### config.mk
export PLATFORM = ihp-sg13g2
export DESIGN_NAME = hot_tracker_query_ctrl
export DESIGN_NICKNAME = d
export VERILOG_FILES = /design/src/rtl/hot_tracker_query_ctrl.sv
export SDC_FILE = /design/constraint.sdc
export NUM_CORES = 1
export LEC_CHECK = 0
export ABC_CLOCK_PERIOD_IN_PS = 5230
export BUFFER_PORTS_ARGS = -buffer_cell sg13g2_buf_4
export CAP_MARGIN = 25
export CORE_ASPECT_RATIO = 1.2
export CORE_UTILIZATION = 55
export CTS_CLUSTER_SIZE = 5
export DETAILED_ROUTE_END_ITERATION = 7
export PLACE_DENSITY = 0.76
export SETUP_SLACK_MARGIN = 0.2
export SLEW_MARGIN = 25
export SYNTH_ARGS = -nofsm -noshare
export SYNTH_HDL_FRONTEND = slang
export SYNTH_SLANG_ARGS = --single-unit
### constraint.sdc
create_clock -name afu_clk -period 5.23 [get_ports afu_clk]
set_input_delay 0.7845 -clock afu_clk [delete_from_list [all_inputs] [get_ports afu_clk]]
set_output_delay 0.7845 -clock afu_clk [all_outputs]
set_load 0.01 [all_outputs]
### src/rtl/hot_tracker_query_ctrl.sv
// Query sequencer for the page hot tracker: counts snooped AXI address handshakes,
// issues MIG/FLUSH queries with a timeout guard, and buffers migration addresses for the host.
module hot_tracker_query_ctrl #(
    parameter int unsigned ADDR_SIZE  = 28,
    parameter int unsigned CNT_SIZE   = 32,
    parameter int unsigned CMD_WIDTH  = 4,
    parameter int unsigned MIG_TH     = 450,
    parameter int unsigned FIFO_DEPTH = 16,
    parameter int unsigned TIMEOUT    = 1024
) (
    input  logic                 afu_clk,
    input  logic                 afu_rst,
    input  logic                 enable,
    input  logic                 snoop_ar_fire,
    input  logic                 snoop_aw_fire,
    input  logic                 flush_req,
    output logic                 query_en,
    output logic [CMD_WIDTH-1:0] query_cmd,
    input  logic                 query_ready,
    input  logic                 trk_mig_addr_en,
    input  logic [ADDR_SIZE-1:0] trk_mig_addr,
    output logic                 trk_mig_addr_ready,
    output logic                 host_mig_addr_valid,
    output logic [ADDR_SIZE-1:0] host_mig_addr,
    input  logic                 host_mig_addr_ready,
    output logic [CNT_SIZE-1:0]  access_cnt,
    output logic [CNT_SIZE-1:0]  query_cnt,
    output logic                 busy,
    output logic                 timeout_err
);

    localparam int unsigned EPOCH_W   = $clog2(2 * MIG_TH);
    localparam int unsigned EPOCH_MAX = 2 * MIG_TH - 1;
    localparam int unsigned PTR_W     = $clog2(FIFO_DEPTH);
    localparam int unsigned FILL_W    = PTR_W + 1;
    localparam int unsigned WAIT_W    = $clog2(TIMEOUT + 1);

    localparam logic [CMD_WIDTH-1:0] CMD_IDLE  = CMD_WIDTH'(0);
    localparam logic [CMD_WIDTH-1:0] CMD_MIG   = CMD_WIDTH'(1);
    localparam logic [CMD_WIDTH-1:0] CMD_FLUSH = CMD_WIDTH'(2);

    typedef enum logic [1:0] {
        ST_IDLE,
        ST_QUERY,
        ST_RELEASE
    } state_t;

    state_t               state_q, state_d;
    logic [WAIT_W-1:0]    wait_q, wait_d;
    logic [EPOCH_W-1:0]   epoch_q, epoch_d;
    logic [EPOCH_W:0]     epoch_sum;
    logic                 flush_pend_q, flush_pend_d;
    logic [CMD_WIDTH-1:0] cmd_d;
    logic                 query_en_d, busy_d, timeout_err_d;
    logic [CNT_SIZE-1:0]  access_cnt_d, query_cnt_d;
    logic [CNT_SIZE:0]    access_sum;
    logic [1:0]           inc;
    logic                 issue_mig, issue_flush, q_done, q_tmo;

    logic [ADDR_SIZE-1:0] mem [FIFO_DEPTH];
    logic [PTR_W-1:0]     wr_ptr_q, wr_ptr_d, rd_ptr_q, rd_ptr_d;
    logic [FILL_W-1:0]    fill_q, fill_d;
    logic                 push, pop;
    logic                 tready_d, hvalid_d;
    logic [ADDR_SIZE-1:0] head_d;

    // Query sequencer: next state and next registered command outputs
    always_comb begin
        state_d     = state_q;
        cmd_d       = query_cmd;
        wait_d      = wait_q;
        issue_mig   = 1'b0;
        issue_flush = 1'b0;
        q_done      = 1'b0;
        q_tmo       = 1'b0;
        case (state_q)
            ST_IDLE: begin
                wait_d = '0;
                cmd_d  = CMD_IDLE;
                if (flush_pend_q) begin
                    state_d     = ST_QUERY;
                    cmd_d       = CMD_FLUSH;
                    issue_flush = 1'b1;
                end else if (enable && (epoch_q >= EPOCH_W'(MIG_TH))) begin
                    state_d   = ST_QUERY;
                    cmd_d     = CMD_MIG;
                    issue_mig = 1'b1;
                end
            end
            ST_QUERY: begin
                if (query_ready) begin
                    state_d = ST_RELEASE;
                    cmd_d   = CMD_IDLE;
                    q_done  = 1'b1;
                end else if (wait_q == WAIT_W'(TIMEOUT - 1)) begin
                    state_d = ST_RELEASE;
                    cmd_d   = CMD_IDLE;
                    q_tmo   = 1'b1;
                end else begin
                    wait_d = wait_q + WAIT_W'(1);
                end
            end
            ST_RELEASE: begin
                state_d = ST_IDLE;
                cmd_d   = CMD_IDLE;
            end
            default: begin
                state_d = ST_IDLE;
                cmd_d   = CMD_IDLE;
            end
        endcase
        query_en_d = (state_d == ST_QUERY);
        busy_d     = (state_d != ST_IDLE);
    end

    // Access accounting; epoch keeps at most one pending epoch beyond the current one
    always_comb begin
        inc        = enable ? (2'(snoop_ar_fire) + 2'(snoop_aw_fire)) : 2'd0;
        epoch_sum  = (EPOCH_W + 1)'(epoch_q) + (EPOCH_W + 1)'(inc)
                   - (issue_mig ? (EPOCH_W + 1)'(MIG_TH) : '0);
        epoch_d    = (epoch_sum > (EPOCH_W + 1)'(EPOCH_MAX)) ? EPOCH_W'(EPOCH_MAX)
                                                             : epoch_sum[EPOCH_W-1:0];
        access_sum   = (CNT_SIZE + 1)'(access_cnt) + (CNT_SIZE + 1)'(inc);
        access_cnt_d = access_sum[CNT_SIZE] ? '1 : access_sum[CNT_SIZE-1:0];
        query_cnt_d  = (q_done && (query_cnt != '1)) ? query_cnt + CNT_SIZE'(1) : query_cnt;
        flush_pend_d  = (flush_pend_q & ~issue_flush) | flush_req;
        timeout_err_d = timeout_err | q_tmo;
    end

    // Migration FIFO bookkeeping; head is registered so it must look through a same-cycle write
    always_comb begin
        push     = trk_mig_addr_en & trk_mig_addr_ready;
        pop      = host_mig_addr_valid & host_mig_addr_ready;
        wr_ptr_d = push ? wr_ptr_q + PTR_W'(1) : wr_ptr_q;
        rd_ptr_d = pop ? rd_ptr_q + PTR_W'(1) : rd_ptr_q;
        fill_d   = fill_q + FILL_W'(push) - FILL_W'(pop);
        tready_d = (fill_d != FILL_W'(FIFO_DEPTH));
        hvalid_d = (fill_d != '0);
        if (fill_d == '0) begin
            head_d = '0;
        end else if (push && (wr_ptr_q == rd_ptr_d)) begin
            head_d = trk_mig_addr;
        end else begin
            head_d = mem[rd_ptr_d];
        end
    end

    always_ff @(posedge afu_clk) begin
        if (afu_rst) begin
            state_q             <= ST_IDLE;
            wait_q              <= '0;
            epoch_q             <= '0;
            flush_pend_q        <= 1'b0;
            query_en            <= 1'b0;
            query_cmd           <= CMD_IDLE;
            busy                <= 1'b0;
            timeout_err         <= 1'b0;
            access_cnt          <= '0;
            query_cnt           <= '0;
            wr_ptr_q            <= '0;
            rd_ptr_q            <= '0;
            fill_q              <= '0;
            trk_mig_addr_ready  <= 1'b1;
            host_mig_addr_valid <= 1'b0;
            host_mig_addr       <= '0;
        end else begin
            state_q             <= state_d;
            wait_q              <= wait_d;
            epoch_q             <= epoch_d;
            flush_pend_q        <= flush_pend_d;
            query_en            <= query_en_d;
            query_cmd           <= cmd_d;
            busy                <= busy_d;
            timeout_err         <= timeout_err_d;
            access_cnt          <= access_cnt_d;
            query_cnt           <= query_cnt_d;
            wr_ptr_q            <= wr_ptr_d;
            rd_ptr_q            <= rd_ptr_d;
            fill_q              <= fill_d;
            trk_mig_addr_ready  <= tready_d;
            host_mig_addr_valid <= hvalid_d;
            host_mig_addr       <= head_d;
        end
    end

    // Storage array carries no reset; pointer reset discards contents
    always_ff @(posedge afu_clk) begin
        if (!afu_rst && push) begin
            mem[wr_ptr_q] <= trk_mig_addr;
        end
    end

endmodule

==> flow_metrics.py, run 1 <==
metrics = {
    "logic_synthesis": {
        "yosysSeqAreaShare": 0.565,
        "yosysWarnings": 1,
        "netlist_instances": 2113,
        "ys.flop_type": "dfrbpq_1",
        "avgSynthCellArea_um2": 23.9,
        "synth_top_area_share": 0.565,
        "ys_seq_elements": 583,
        "ys_top_cells_by_area": "dfrbpq_1, mux2_1, mux4_1",
        "synth.distinct_cells": 41,
        "syn_area_um2": 50500,
        "synth.largest_area_cell": "dfrbpq_1",
        "synth_common_cells": "dfrbpq_1, mux2_1, buf_1, nor2_1, mux4_1",
        "synth_most_common_cell": "dfrbpq_1",
    },
    "setup_path": {
        "crit_path_max_incr_delay_ps": 330,
        "critical_path_arrival_ps": 3110,
        "critPathRequiredTime_ps": 5480,
        "crit_buf_inv": 5,
        "path_cells": "buf_4 -> nand4_1 -> xor2_1 -> buf_1 -> buf_1 -> buf_1 -> buf_1 -> mux4_1 -> mux2_1 -> mux2_1 -> nand2_1 -> a21oi_1",
        "path_delay_family": "buffers and inverters",
        "end_kind": "register",
        "crit_path_start": "host_mig_addr_ready",
        "crit_path_frequent_cell": "buf_1",
        "worst-setup-path-type": "input pin to register",
        "cp-start-kind": "input pin",
        "r2r-start": "trk_mig_addr_ready$_SDFF_PP1_",
        "cp_max_fo": 8,
        "cp_slowest_cell": "buf_1",
    },
    "timing": {
        "fin_skew_ps": 7.02,
        "drv_fanout": 1,
        "worst_pin_slew_ps": 882,
        "rsz0062_at_grt": "no",
        "timing.final.crit_period_ps": 2860,
        "drv_slew": 0,
        "finalSetupViolCount": 0,
        "relSlewSlack": 0.648,
        "finalCritPeriodShare": 0.547,
        "hold_violations": 0,
        "timing.setup.tns_ps": 0,
        "fmax_mhz": 349,
    },
    "clock_network": {
        "cts_buffers": 166,
        "cts_root_buf": "buf_16",
        "cts_setup_buffers": 0,
        "clk_pin_slew_worst_paths_ps": 20,
        "h-tree-depth": 5,
        "clkLatencyLatePin_ps": 380,
        "cts_tree": "built",
        "cts_buffer_depth": 4,
        "clock_sinks": 583,
        "postCtsResizedCells": 0,
        "ctsHoldBuffers": 0,
    },
    "floorplan": {
        "num_io_pins": 138,
        "die_w_um": 312,
        "die_area_um2": 114000,
        "nWellTaps": 0,
        "die_h_um": 367,
        "initial_core_util": 0.557,
        "num_rows": 87,
        "core_area_um2": 90800,
    },
    "cells_and_area": {
        "syn2layout_area_growth_pct": 26.6,
        "fillers": 3652,
        "drive_gt1_frac": 0.112,
        "antenna_cells": 0,
        "nets": 3003,
        "design_area_um2": 64000,
    },
    "power_and_ir_drop": {
        "p_switching_mw": 2.70,
        "p_int_mw": 12.7,
        "p_per_area_nw_per_um2": 240,
        "worst_ir_drop_vdd_mv": 4.73,
        "seqPwrFrac": 0.459,
        "power.share.clock": 0.435,
        "cellLeakagePower_nw": 2220,
        "switching_share": 0.176,
        "p_comb_frac": 0.106,
    },
    "global_routing": {
        "grt_pass1_vias": 19100,
        "grt_overflow_total": 0,
        "grt_antenna_before_repair": 0,
        "grt_max_degree": 17,
        "grt.total_usage": 0.107,
        "grt_pass1_wl_um": 143000,
    },
    "detailed_routing": {
        "vias": 17900,
        "wirelength_um": 94200,
        "avgRoutedWirePerCell_um": 31.6,
        "post_drt_via_cell_ratio": 6.00,
        "antenna_left": 0,
        "detail_route.first_pass.iterations": 5,
        "drcViolationCount": 0,
        "drt_iter0_drc": 937,
    },
    "placement": {
        "port_buffers": 135,
        "gp_congestion": 0.491,
        "place_hpwl_um": 66000,
        "placed_area_um2": 55900,
    },
    "outcome": {
        "violations": "fanout limit",
        "outcome": "complete, but fails checks",
    },
    "worst_hold_path": {
        "worstHoldStart": "timeout_err$_SDFF_PP0_",
        "hp-class": "register to register",
    },
    "job": {
        "cap_violations": 0,
    },
}
[placed cells by master (no fill, tap or decap), drive strengths merged, types with 33 or more instances in the layout]
cell type    n
nand2      112
xor2        41
mux4       116
a21oi       96
buf        524
nand3       33
mux2       478
nor2       121
o21ai       56
tiehi      583
xnor2       50
dfrbpq     583
[flip-flops by register name (all words and copies together), names as in the netlist, 2 cells and up]
name           cells
mem              448
fill_q             5
query_cmd          2
epoch_q           10
wr_ptr_q           4
wait_q            11
access_cnt        32
state_q            2
query_cnt         32
host_mig_addr     28
rd_ptr_q           4
[final cells by class]
class                           count  area (um^2)  share of cell area
Sequential cell                   583        28600               0.446
Multi-Input combinational cell   1253        19500               0.304
Clock buffer                      177         8030               0.125
Tie cell                          585         4250              0.0664
Timing Repair Buffer              347         3500              0.0547
Inverter                           30          165             0.00258
Clock inverter                      1         7.26            0.000113
[metal layers]
| metal | up-vias | global-route usage | wire, um | part of all wire |
|---|---|---|---|---|
| Metal1 | 9183 | - | - | - |
| Metal2 | 8357 | 0.268 | 50900 | 0.54 |
| Metal3 | 310 | 0.167 | 41100 | 0.44 |
| Metal5 | - | 0 | 18 | 0.00019 |
| Metal4 | 4 | 0.00293 | 2200 | 0.023 |
[power by group through the flow]
stage / clock network, mW / registers (mW) / logic [mW]
floorplan: 0 / 7.00 / 1.18
global placement: 0 / 7.07 / 1.58
detailed placement: 0 / 7.09 / 1.60
CTS: 6.71 / 7.06 / 1.63
global route: 6.90 / 7.10 / 1.76
finish: 6.68 / 7.05 / 1.63
[kinds of logic after synthesis]
group / synth area share
AO/OA/AOI/OAI: 0.0304
multiplexers: 0.259
AND/OR/NAND/NOR: 0.0697
XOR/XNOR: 0.0261
buffers and inverters: 0.0491
other: 0.000287
flip-flops: 0.565
[through the flow]
| step | utilization | total power, mW | std cells | hold slack, ps | setup WS (ps) |
|---|---|---|---|---|---|
| floorplan | - | 8.18 | 2696 | 267 | 2970 |
| global placement | 0.616 | 8.65 | 2798 | 279 | 2020 |
| detailed placement | 0.616 | 8.69 | 2798 | 288 | 1990 |
| global route | 0.705 | 15.8 | 2976 | 301 | 2240 |
| finish | 0.705 | 15.4 | 2976 | 293 | 2370 |
| CTS | 0.705 | 15.4 | 2976 | 297 | 2410 |
[worst register-to-register path, stage by stage (launching register included)]
cell,delay [ps]
dfrbpq_1,250
nand2_1,210
nand2b_1,250
inv_1,130
nand3b_1,190
nor2_1,560
buf_1,340
buf_1,380
mux2_1,240
[path summary, 6_finish.rpt]
path                            depth (start not counted)                           end  slack (ps)
worst max-delay path                                   12  host_mig_addr[19]$_SDFF_PP0_        2370
worst min-delay path                                    2        timeout_err$_SDFF_PP0_         290
worst max register to register                          8         mem[10][12]$_DFFE_PP_        2540
worst min register to register                          2        timeout_err$_SDFF_PP0_         290
No activity file was read; power rests on OpenSTA's default activity.
==> run 2: changes to the inputs <==
- ABC_CLOCK_PERIOD_IN_PS: 5230 -> 2300
- PLACE_DENSITY: 0.76 -> 0.79
- clock period: 5.23 -> 2.3 ns (I/O delays scaled with it)
==> run 2 against run 1 <==
  * The flow still finishes with violations (fanout limit)
  * Combinational power rose by 130%
  * Die area did not move
  * Sequential share of layout area fell by 0.47 points
  * First-iteration DRC count rose by 7.7%
  * Non-clock buffer count rose by 37
  * Final cell count rose by 1.2%
  * Clock skew rose by 7.1 ps
  * Flip-flop and latch count did not move
  * Sequential power rose by 130%
  * Clock power rose by 130%
  * Power rose by 130%
  * Global-route usage rose by 0.24 points
  * Highest routed layer unchanged
==> flow_metrics.py, run 2 (same netlist as run 1, synthesis figures left out) <==
metrics = {
    "setup_path": {
        "cp-start-kind": "register",
        "worst-setup-path-type": "register to register",
        "cp_slowest_cell": "nor2_1",
        "critPathRequiredTime_ps": 2560,
        "end_kind": "register",
        "path_cells": "nand2_2 -> nand2b_1 -> inv_1 -> nand3_1 -> nor2_1 -> buf_1 -> mux2_1",
        "critical_path_arrival_ps": 2290,
        "crit_path_max_incr_delay_ps": 390,
        "cp_max_fo": 7,
    },
    "cells_and_area": {
        "layout_common_cells": "dfrbpq_1, tiehi, mux2_1, buf_16, buf_1",
        "nets": 3040,
        "largest_reg_flops": 448,
        "syn2layout_area_growth_pct": 28.0,
        "largest-register": "mem",
        "reg.largest.list": "mem (448), access_cnt (32), query_cnt (32)",
        "fin_util": 0.712,
        "drive_gt1_frac": 0.143,
        "antenna_cells": 0,
    },
    "clock_network": {
        "cts_tree": "built",
        "h-tree-depth": 5,
        "clk_pin_slew_worst_paths_ps": 20,
        "clock_sinks": 583,
        "cts_root_buf": "buf_16",
        "clkLatencyLatePin_ps": 390,
        "cts_buffer_depth": 4,
        "cts_buffers": 166,
    },
    "global_routing": {
        "grt_antenna_before_repair": 0,
        "grt_max_degree": 17,
        "grt_pass1_wl_um": 146000,
        "grt_pass1_vias": 19300,
        "grt_overflow_total": 0,
        "grt.total_usage": 0.109,
    },
    "timing": {
        "rsz0062_at_grt": "yes",
        "fmax_mhz": 493,
        "fin_skew_ps": 14.1,
        "finalSetupViolCount": 0,
        "relSlewSlack": 0.799,
        "drv_fanout": 1,
        "hold_violations": 0,
        "timing.final.crit_period_ps": 2030,
        "timing.setup.tns_ps": 0,
        "finalCritPeriodShare": 0.882,
        "worst_pin_slew_ps": 503,
        "drv_slew": 0,
    },
    "floorplan": {
        "initial_core_util": 0.557,
        "die_h_um": 367,
        "num_rows": 87,
        "die_w_um": 312,
        "die_area_um2": 114000,
        "num_io_pins": 138,
        "nWellTaps": 0,
        "core_area_um2": 90800,
    },
    "power_and_ir_drop": {
        "p_per_area_nw_per_um2": 541,
        "cellLeakagePower_nw": 2220,
        "finalPower_mw": 35.0,
        "worst_ir_drop_vdd_mv": 26.8,
    },
    "placement": {
        "place_hpwl_um": 67100,
        "gp_congestion": 0.491,
        "port_buffers": 135,
    },
    "detailed_routing": {
        "wirelength_um": 96000,
        "drt_iter0_drc": 1009,
        "vias": 18100,
        "post_drt_via_cell_ratio": 6.02,
        "avgRoutedWirePerCell_um": 31.9,
        "drcViolationCount": 0,
        "detail_route.first_pass.iterations": 5,
        "antenna_left": 0,
    },
    "outcome": {
        "outcome": "complete, but fails checks",
        "violations": "fanout limit",
    },
    "worst_hold_path": {
        "hp-class": "input pin to register",
    },
    "job": {
        "cap_violations": 0,
    },
}
==> run 2: per-stage QoR <==
step	area (um^2)	std cells	worst slack (ps)	hold slack, ps
after detailed placement	56600	2834	114	287
after global routing	64700	3013	133	40.5
after floorplan	54800	2696	478	267
after CTS	64700	3012	227	61.6
after global placement	56600	2834	158	280
final	64700	3013	272	122
==> run 2: per-layer routing <==
layer / vias up / routed length (um) / GRT usage
Metal2: 8493 / 52500 / 0.282
Metal3: 368 / 41000 / 0.165
Metal5: - / 44 / 0
Metal4: 6 / 2520 / 0.00278
Metal1: 9271 / - / -
==> run 2: cell type report <==
class	instances	area, um^2
fillers	3491	26100
repair buffers	384	4180
flip-flops and latches	583	28600
clock buffers	177	8030
clock inverters	1	7.26
inverters	30	165
tie cells	585	4250
multi-input cells	1253	19500
==> run 2: what timing repair did <==
action	in CTS	in global routing
endpoints found under the setup margin	0	154
setup buffers	0	1
resized for setup	0	1
hold buffers	0	0
==> run 2: path summary, 6_finish.rpt <==
path | from | endpoint | slack (ps) | cells past startpoint
worst max register to register | trk_mig_addr_ready$_SDFF_PP1_ | mem[11][19]$_DFFE_PP_ | 270 | 7
worst max-delay path | trk_mig_addr_ready$_SDFF_PP1_ | mem[11][19]$_DFFE_PP_ | 270 | 7
worst min-delay path | flush_req | flush_pend_q$_SDFF_PP0_ | 120 | 3
worst min register to register | timeout_err$_SDFF_PP0_ | timeout_err$_SDFF_PP0_ | 290 | 2
==> run 2: where the power goes <==
part | switching (mW) | internal (mW)
sequential | 0.481 | 15.5
combinational | 1.62 | 2.18
clock | 4.03 | 11.2
total | 6.14 | 28.9
==> run 2: critical path: cells and delay by family, from the launching register on <==
| kind | cells | cell delay (ps) |
|---|---|---|
| simple gates | 4 | 970 |
| buf+inv | 2 | 450 |
| mux | 1 | 220 |
| flops | 1 | 250 |
==> run 3: changes to the inputs <==
- ABC_AREA: unset -> 1
==> run 3 against run 2 <==
  * The flow finishes with violations (fanout limit, setup timing)
  * Critical path depth grew 12
  * Via count rose by 55%
  * Non-clock buffer count rose by 377
  * Fmax decreased by 18%
  * Power increased by 6.2%
  * Largest power group unchanged
==> flow_metrics.py, run 3 <==
metrics = {
    "timing": {
        "finalCritPeriodShare": 1.07,
        "relSlewSlack": 0.832,
        "drv_fanout": 1,
        "whs_ps": 145,
        "rsz0062_at_grt": "yes",
        "hold_violations": 0,
        "layout_setup_ws_ps": -163,
        "fmax_mhz": 406,
        "timing.final.crit_period_ps": 2460,
        "fin_skew_ps": 16.4,
        "drv_slew": 0,
        "finalSetupViolCount": 30,
        "worst_pin_slew_ps": 421,
    },
    "detailed_routing": {
        "wirelength_um": 132000,
        "antenna_left": 0,
        "drcViolationCount": 0,
        "avgRoutedWirePerCell_um": 29.3,
        "dr_wl_metal4_um": 15700,
        "detail_route.first_pass.iterations": 7,
        "post_drt_via_cell_ratio": 6.25,
        "drt_iter0_drc": 2553,
        "wl_metal2_um": 65500,
        "vias": 28200,
        "wl_metal3_um": 50300,
    },
    "floorplan": {
        "num_io_pins": 138,
        "die_h_um": 369,
        "nWellTaps": 0,
        "initial_core_util": 0.559,
        "core_area_um2": 91400,
        "num_rows": 87,
        "die_area_um2": 116000,
        "die_w_um": 313,
    },
    "global_routing": {
        "grt_pass1_vias": 24800,
        "grt_overflow_total": 0,
        "grt_antenna_before_repair": 1,
        "grt_pass1_wl_um": 177000,
        "grt.total_usage": 0.128,
        "grt_max_degree": 17,
    },
    "logic_synthesis": {
        "avgSynthCellArea_um2": 15.6,
        "synth_most_common_cell": "dfrbpq_1",
        "syn_area_um2": 51100,
        "synth_common_cells": "dfrbpq_1, o21ai_1, nand2_1, nand3_1, buf_1",
        "ys_top_cells_by_area": "dfrbpq_1, o21ai_1, nand2_1",
        "ys_seq_elements": 583,
        "yosysSeqAreaShare": 0.559,
        "netlist_instances": 3265,
        "synth.largest_area_cell": "dfrbpq_1",
        "yosysWarnings": 1,
        "ys.flop_type": "dfrbpq_1",
        "synth_top_area_share": 0.559,
        "synth.distinct_cells": 35,
    },
    "cells_and_area": {
        "antenna_cells": 0,
        "multi_input_area_um2": 19600,
        "ff_latch_area_um2": 28600,
        "largest_reg_flops": 448,
        "fillers": 3535,
        "syn2layout_area_growth_pct": 35.7,
        "drive_gt1_frac": 0.138,
        "final_common_cell": "tiehi",
        "nets": 4532,
        "layout_common_cells": "tiehi, o21ai_1, dfrbpq_1, nand2_1, buf_1",
        "reg.largest.list": "mem (448), access_cnt (32), query_cnt (32)",
        "largest-register": "mem",
    },
    "clock_network": {
        "h-tree-depth": 5,
        "cts_buffer_depth": 4,
        "cts_root_buf": "buf_16",
        "clkLatencyLatePin_ps": 390,
        "cts_buffers": 166,
        "cts_tree": "built",
        "ctsHoldBuffers": 0,
        "clock_sinks": 583,
        "clk_pin_slew_worst_paths_ps": 20,
    },
    "job": {
        "cap_violations": 0,
    },
    "setup_path": {
        "ff2ff_path_depth": 19,
        "critPathRequiredTime_ps": 2550,
        "cp-start-kind": "register",
        "critical_path_arrival_ps": 2710,
        "crit_end": "access_cnt[1]$_SDFF_PP0_",
        "cp_max_fo": 3,
        "r2r-start": "access_cnt[1]$_SDFF_PP0_",
        "crit_path_start": "access_cnt[1]$_SDFF_PP0_",
        "timing.rr.end": "access_cnt[1]$_SDFF_PP0_",
        "end_kind": "register",
        "worst-setup-path-type": "register to register",
        "rrSetupSlack_ps": -160,
    },
    "power_and_ir_drop": {
        "p_per_area_nw_per_um2": 536,
        "cellLeakagePower_nw": 1980,
        "finalPower_mw": 37.2,
        "worst_ir_drop_vdd_mv": 29.2,
    },
    "placement": {
        "place_ws_ps": -138,
        "place_hpwl_um": 78400,
        "gp_congestion": 0.456,
        "port_buffers": 135,
    },
    "outcome": {
        "violations": "fanout limit, setup timing",
        "outcome": "complete, but fails checks",
    },
    "worst_hold_path": {
        "hp-class": "input pin to register",
    },
}
## run 3: cell types whose count changed in the layout (fill, tap and decap cells not counted), moves of 116 or more
| cell | previous run | this run |
|---|---|---|
| o21ai_1 | 56 | 578 |
| mux2_1 | 478 | 0 |
| nand2_1 | 104 | 499 |
| buf_1 | 153 | 493 |
| nand3_1 | 33 | 312 |
| nand2b_1 | 9 | 246 |
| inv_1 | 29 | 217 |
| mux4_1 | 116 | 0 |
## run 3: what timing repair did
item,CTS,global route
setup endpoints to repair,65,109
gates cloned,0,0
resized for setup,23,177
pin swaps,17,73
setup buffers,76,93
## run 3: power breakdown
part	total (mW)	switching [mW]	internal (mW)
clock network	15.5	4.31	11.2
logic	5.50	3.25	2.26
registers	16.2	0.543	15.7
total	37.2	8.10	29.1
## run 3: worst min-delay path by stage
stage,startpoint,slack [ps],end,cells past startpoint
2_1_floorplan,mem[0][0]$_DFFE_PP_,270,mem[0][0]$_DFFE_PP_,2
3_3_place_gp,mem[2][9]$_DFFE_PP_,270,mem[2][9]$_DFFE_PP_,2
3_5_place_dp,mem[2][10]$_DFFE_PP_,280,mem[2][10]$_DFFE_PP_,2
4_1_cts,flush_req,60,flush_pend_q$_SDFF_PP0_,3
5_1_grt,flush_req,80,flush_pend_q$_SDFF_PP0_,3
6_report,flush_req,150,flush_pend_q$_SDFF_PP0_,3
## run 3: kinds of logic after synthesis
logic type,after synthesis,share of synthesized area
compound gates,795,0.145
xor+xnor,52,0.0148
buf+inv,520,0.0666
flops,583,0.559
other cells,2,0.000284
simple gates,1313,0.214
## run 3: metal layers
layer | share of wire | global-route usage
Metal5 | 0.0019 | 0
Metal4 | 0.12 | 0.00663
Metal3 | 0.38 | 0.184
Metal2 | 0.50 | 0.338
## run 3: final cells by class
type / count / share of cell area
clock buffer: 177 / 0.116
clock inverter: 1 / 0.000105
timing repair buffer: 761 / 0.108
tie: 585 / 0.0612
multi-input combinational: 2160 / 0.283
sequential: 583 / 0.412
inverter: 238 / 0.0194
## run 3: critical path: stages, from the launching register on
cell	delay, ps
dfrbpq_2	200
xor2_1	150
nand2_2	70
nand2_2	60
nand2_2	70
nor2_2	80
nand2_2	80
nor3_2	100
nand2_2	100
nor2b_2	80
nand4_1	180
nor3_2	140
nand3b_1	160
nor4_2	210
nand3_1	190
buf_2	140
buf_8	90
buf_8	80
buf_16	70
a21oi_2	80
## run 3: stage by stage
step / area, um^2 / setup TNS (ps) / std cells / utilization
6_report: 69300 / -1940 / 4505 / 0.759
5_1_grt: 69300 / -7800 / 4505 / 0.759
4_1_cts: 67800 / 0 / 4412 / 0.742
3_5_place_dp: 59200 / -2540 / 4158 / 0.647
3_3_place_gp: 59200 / -172 / 4158 / 0.647
2_1_floorplan: 55300 / -986 / 3848 / -
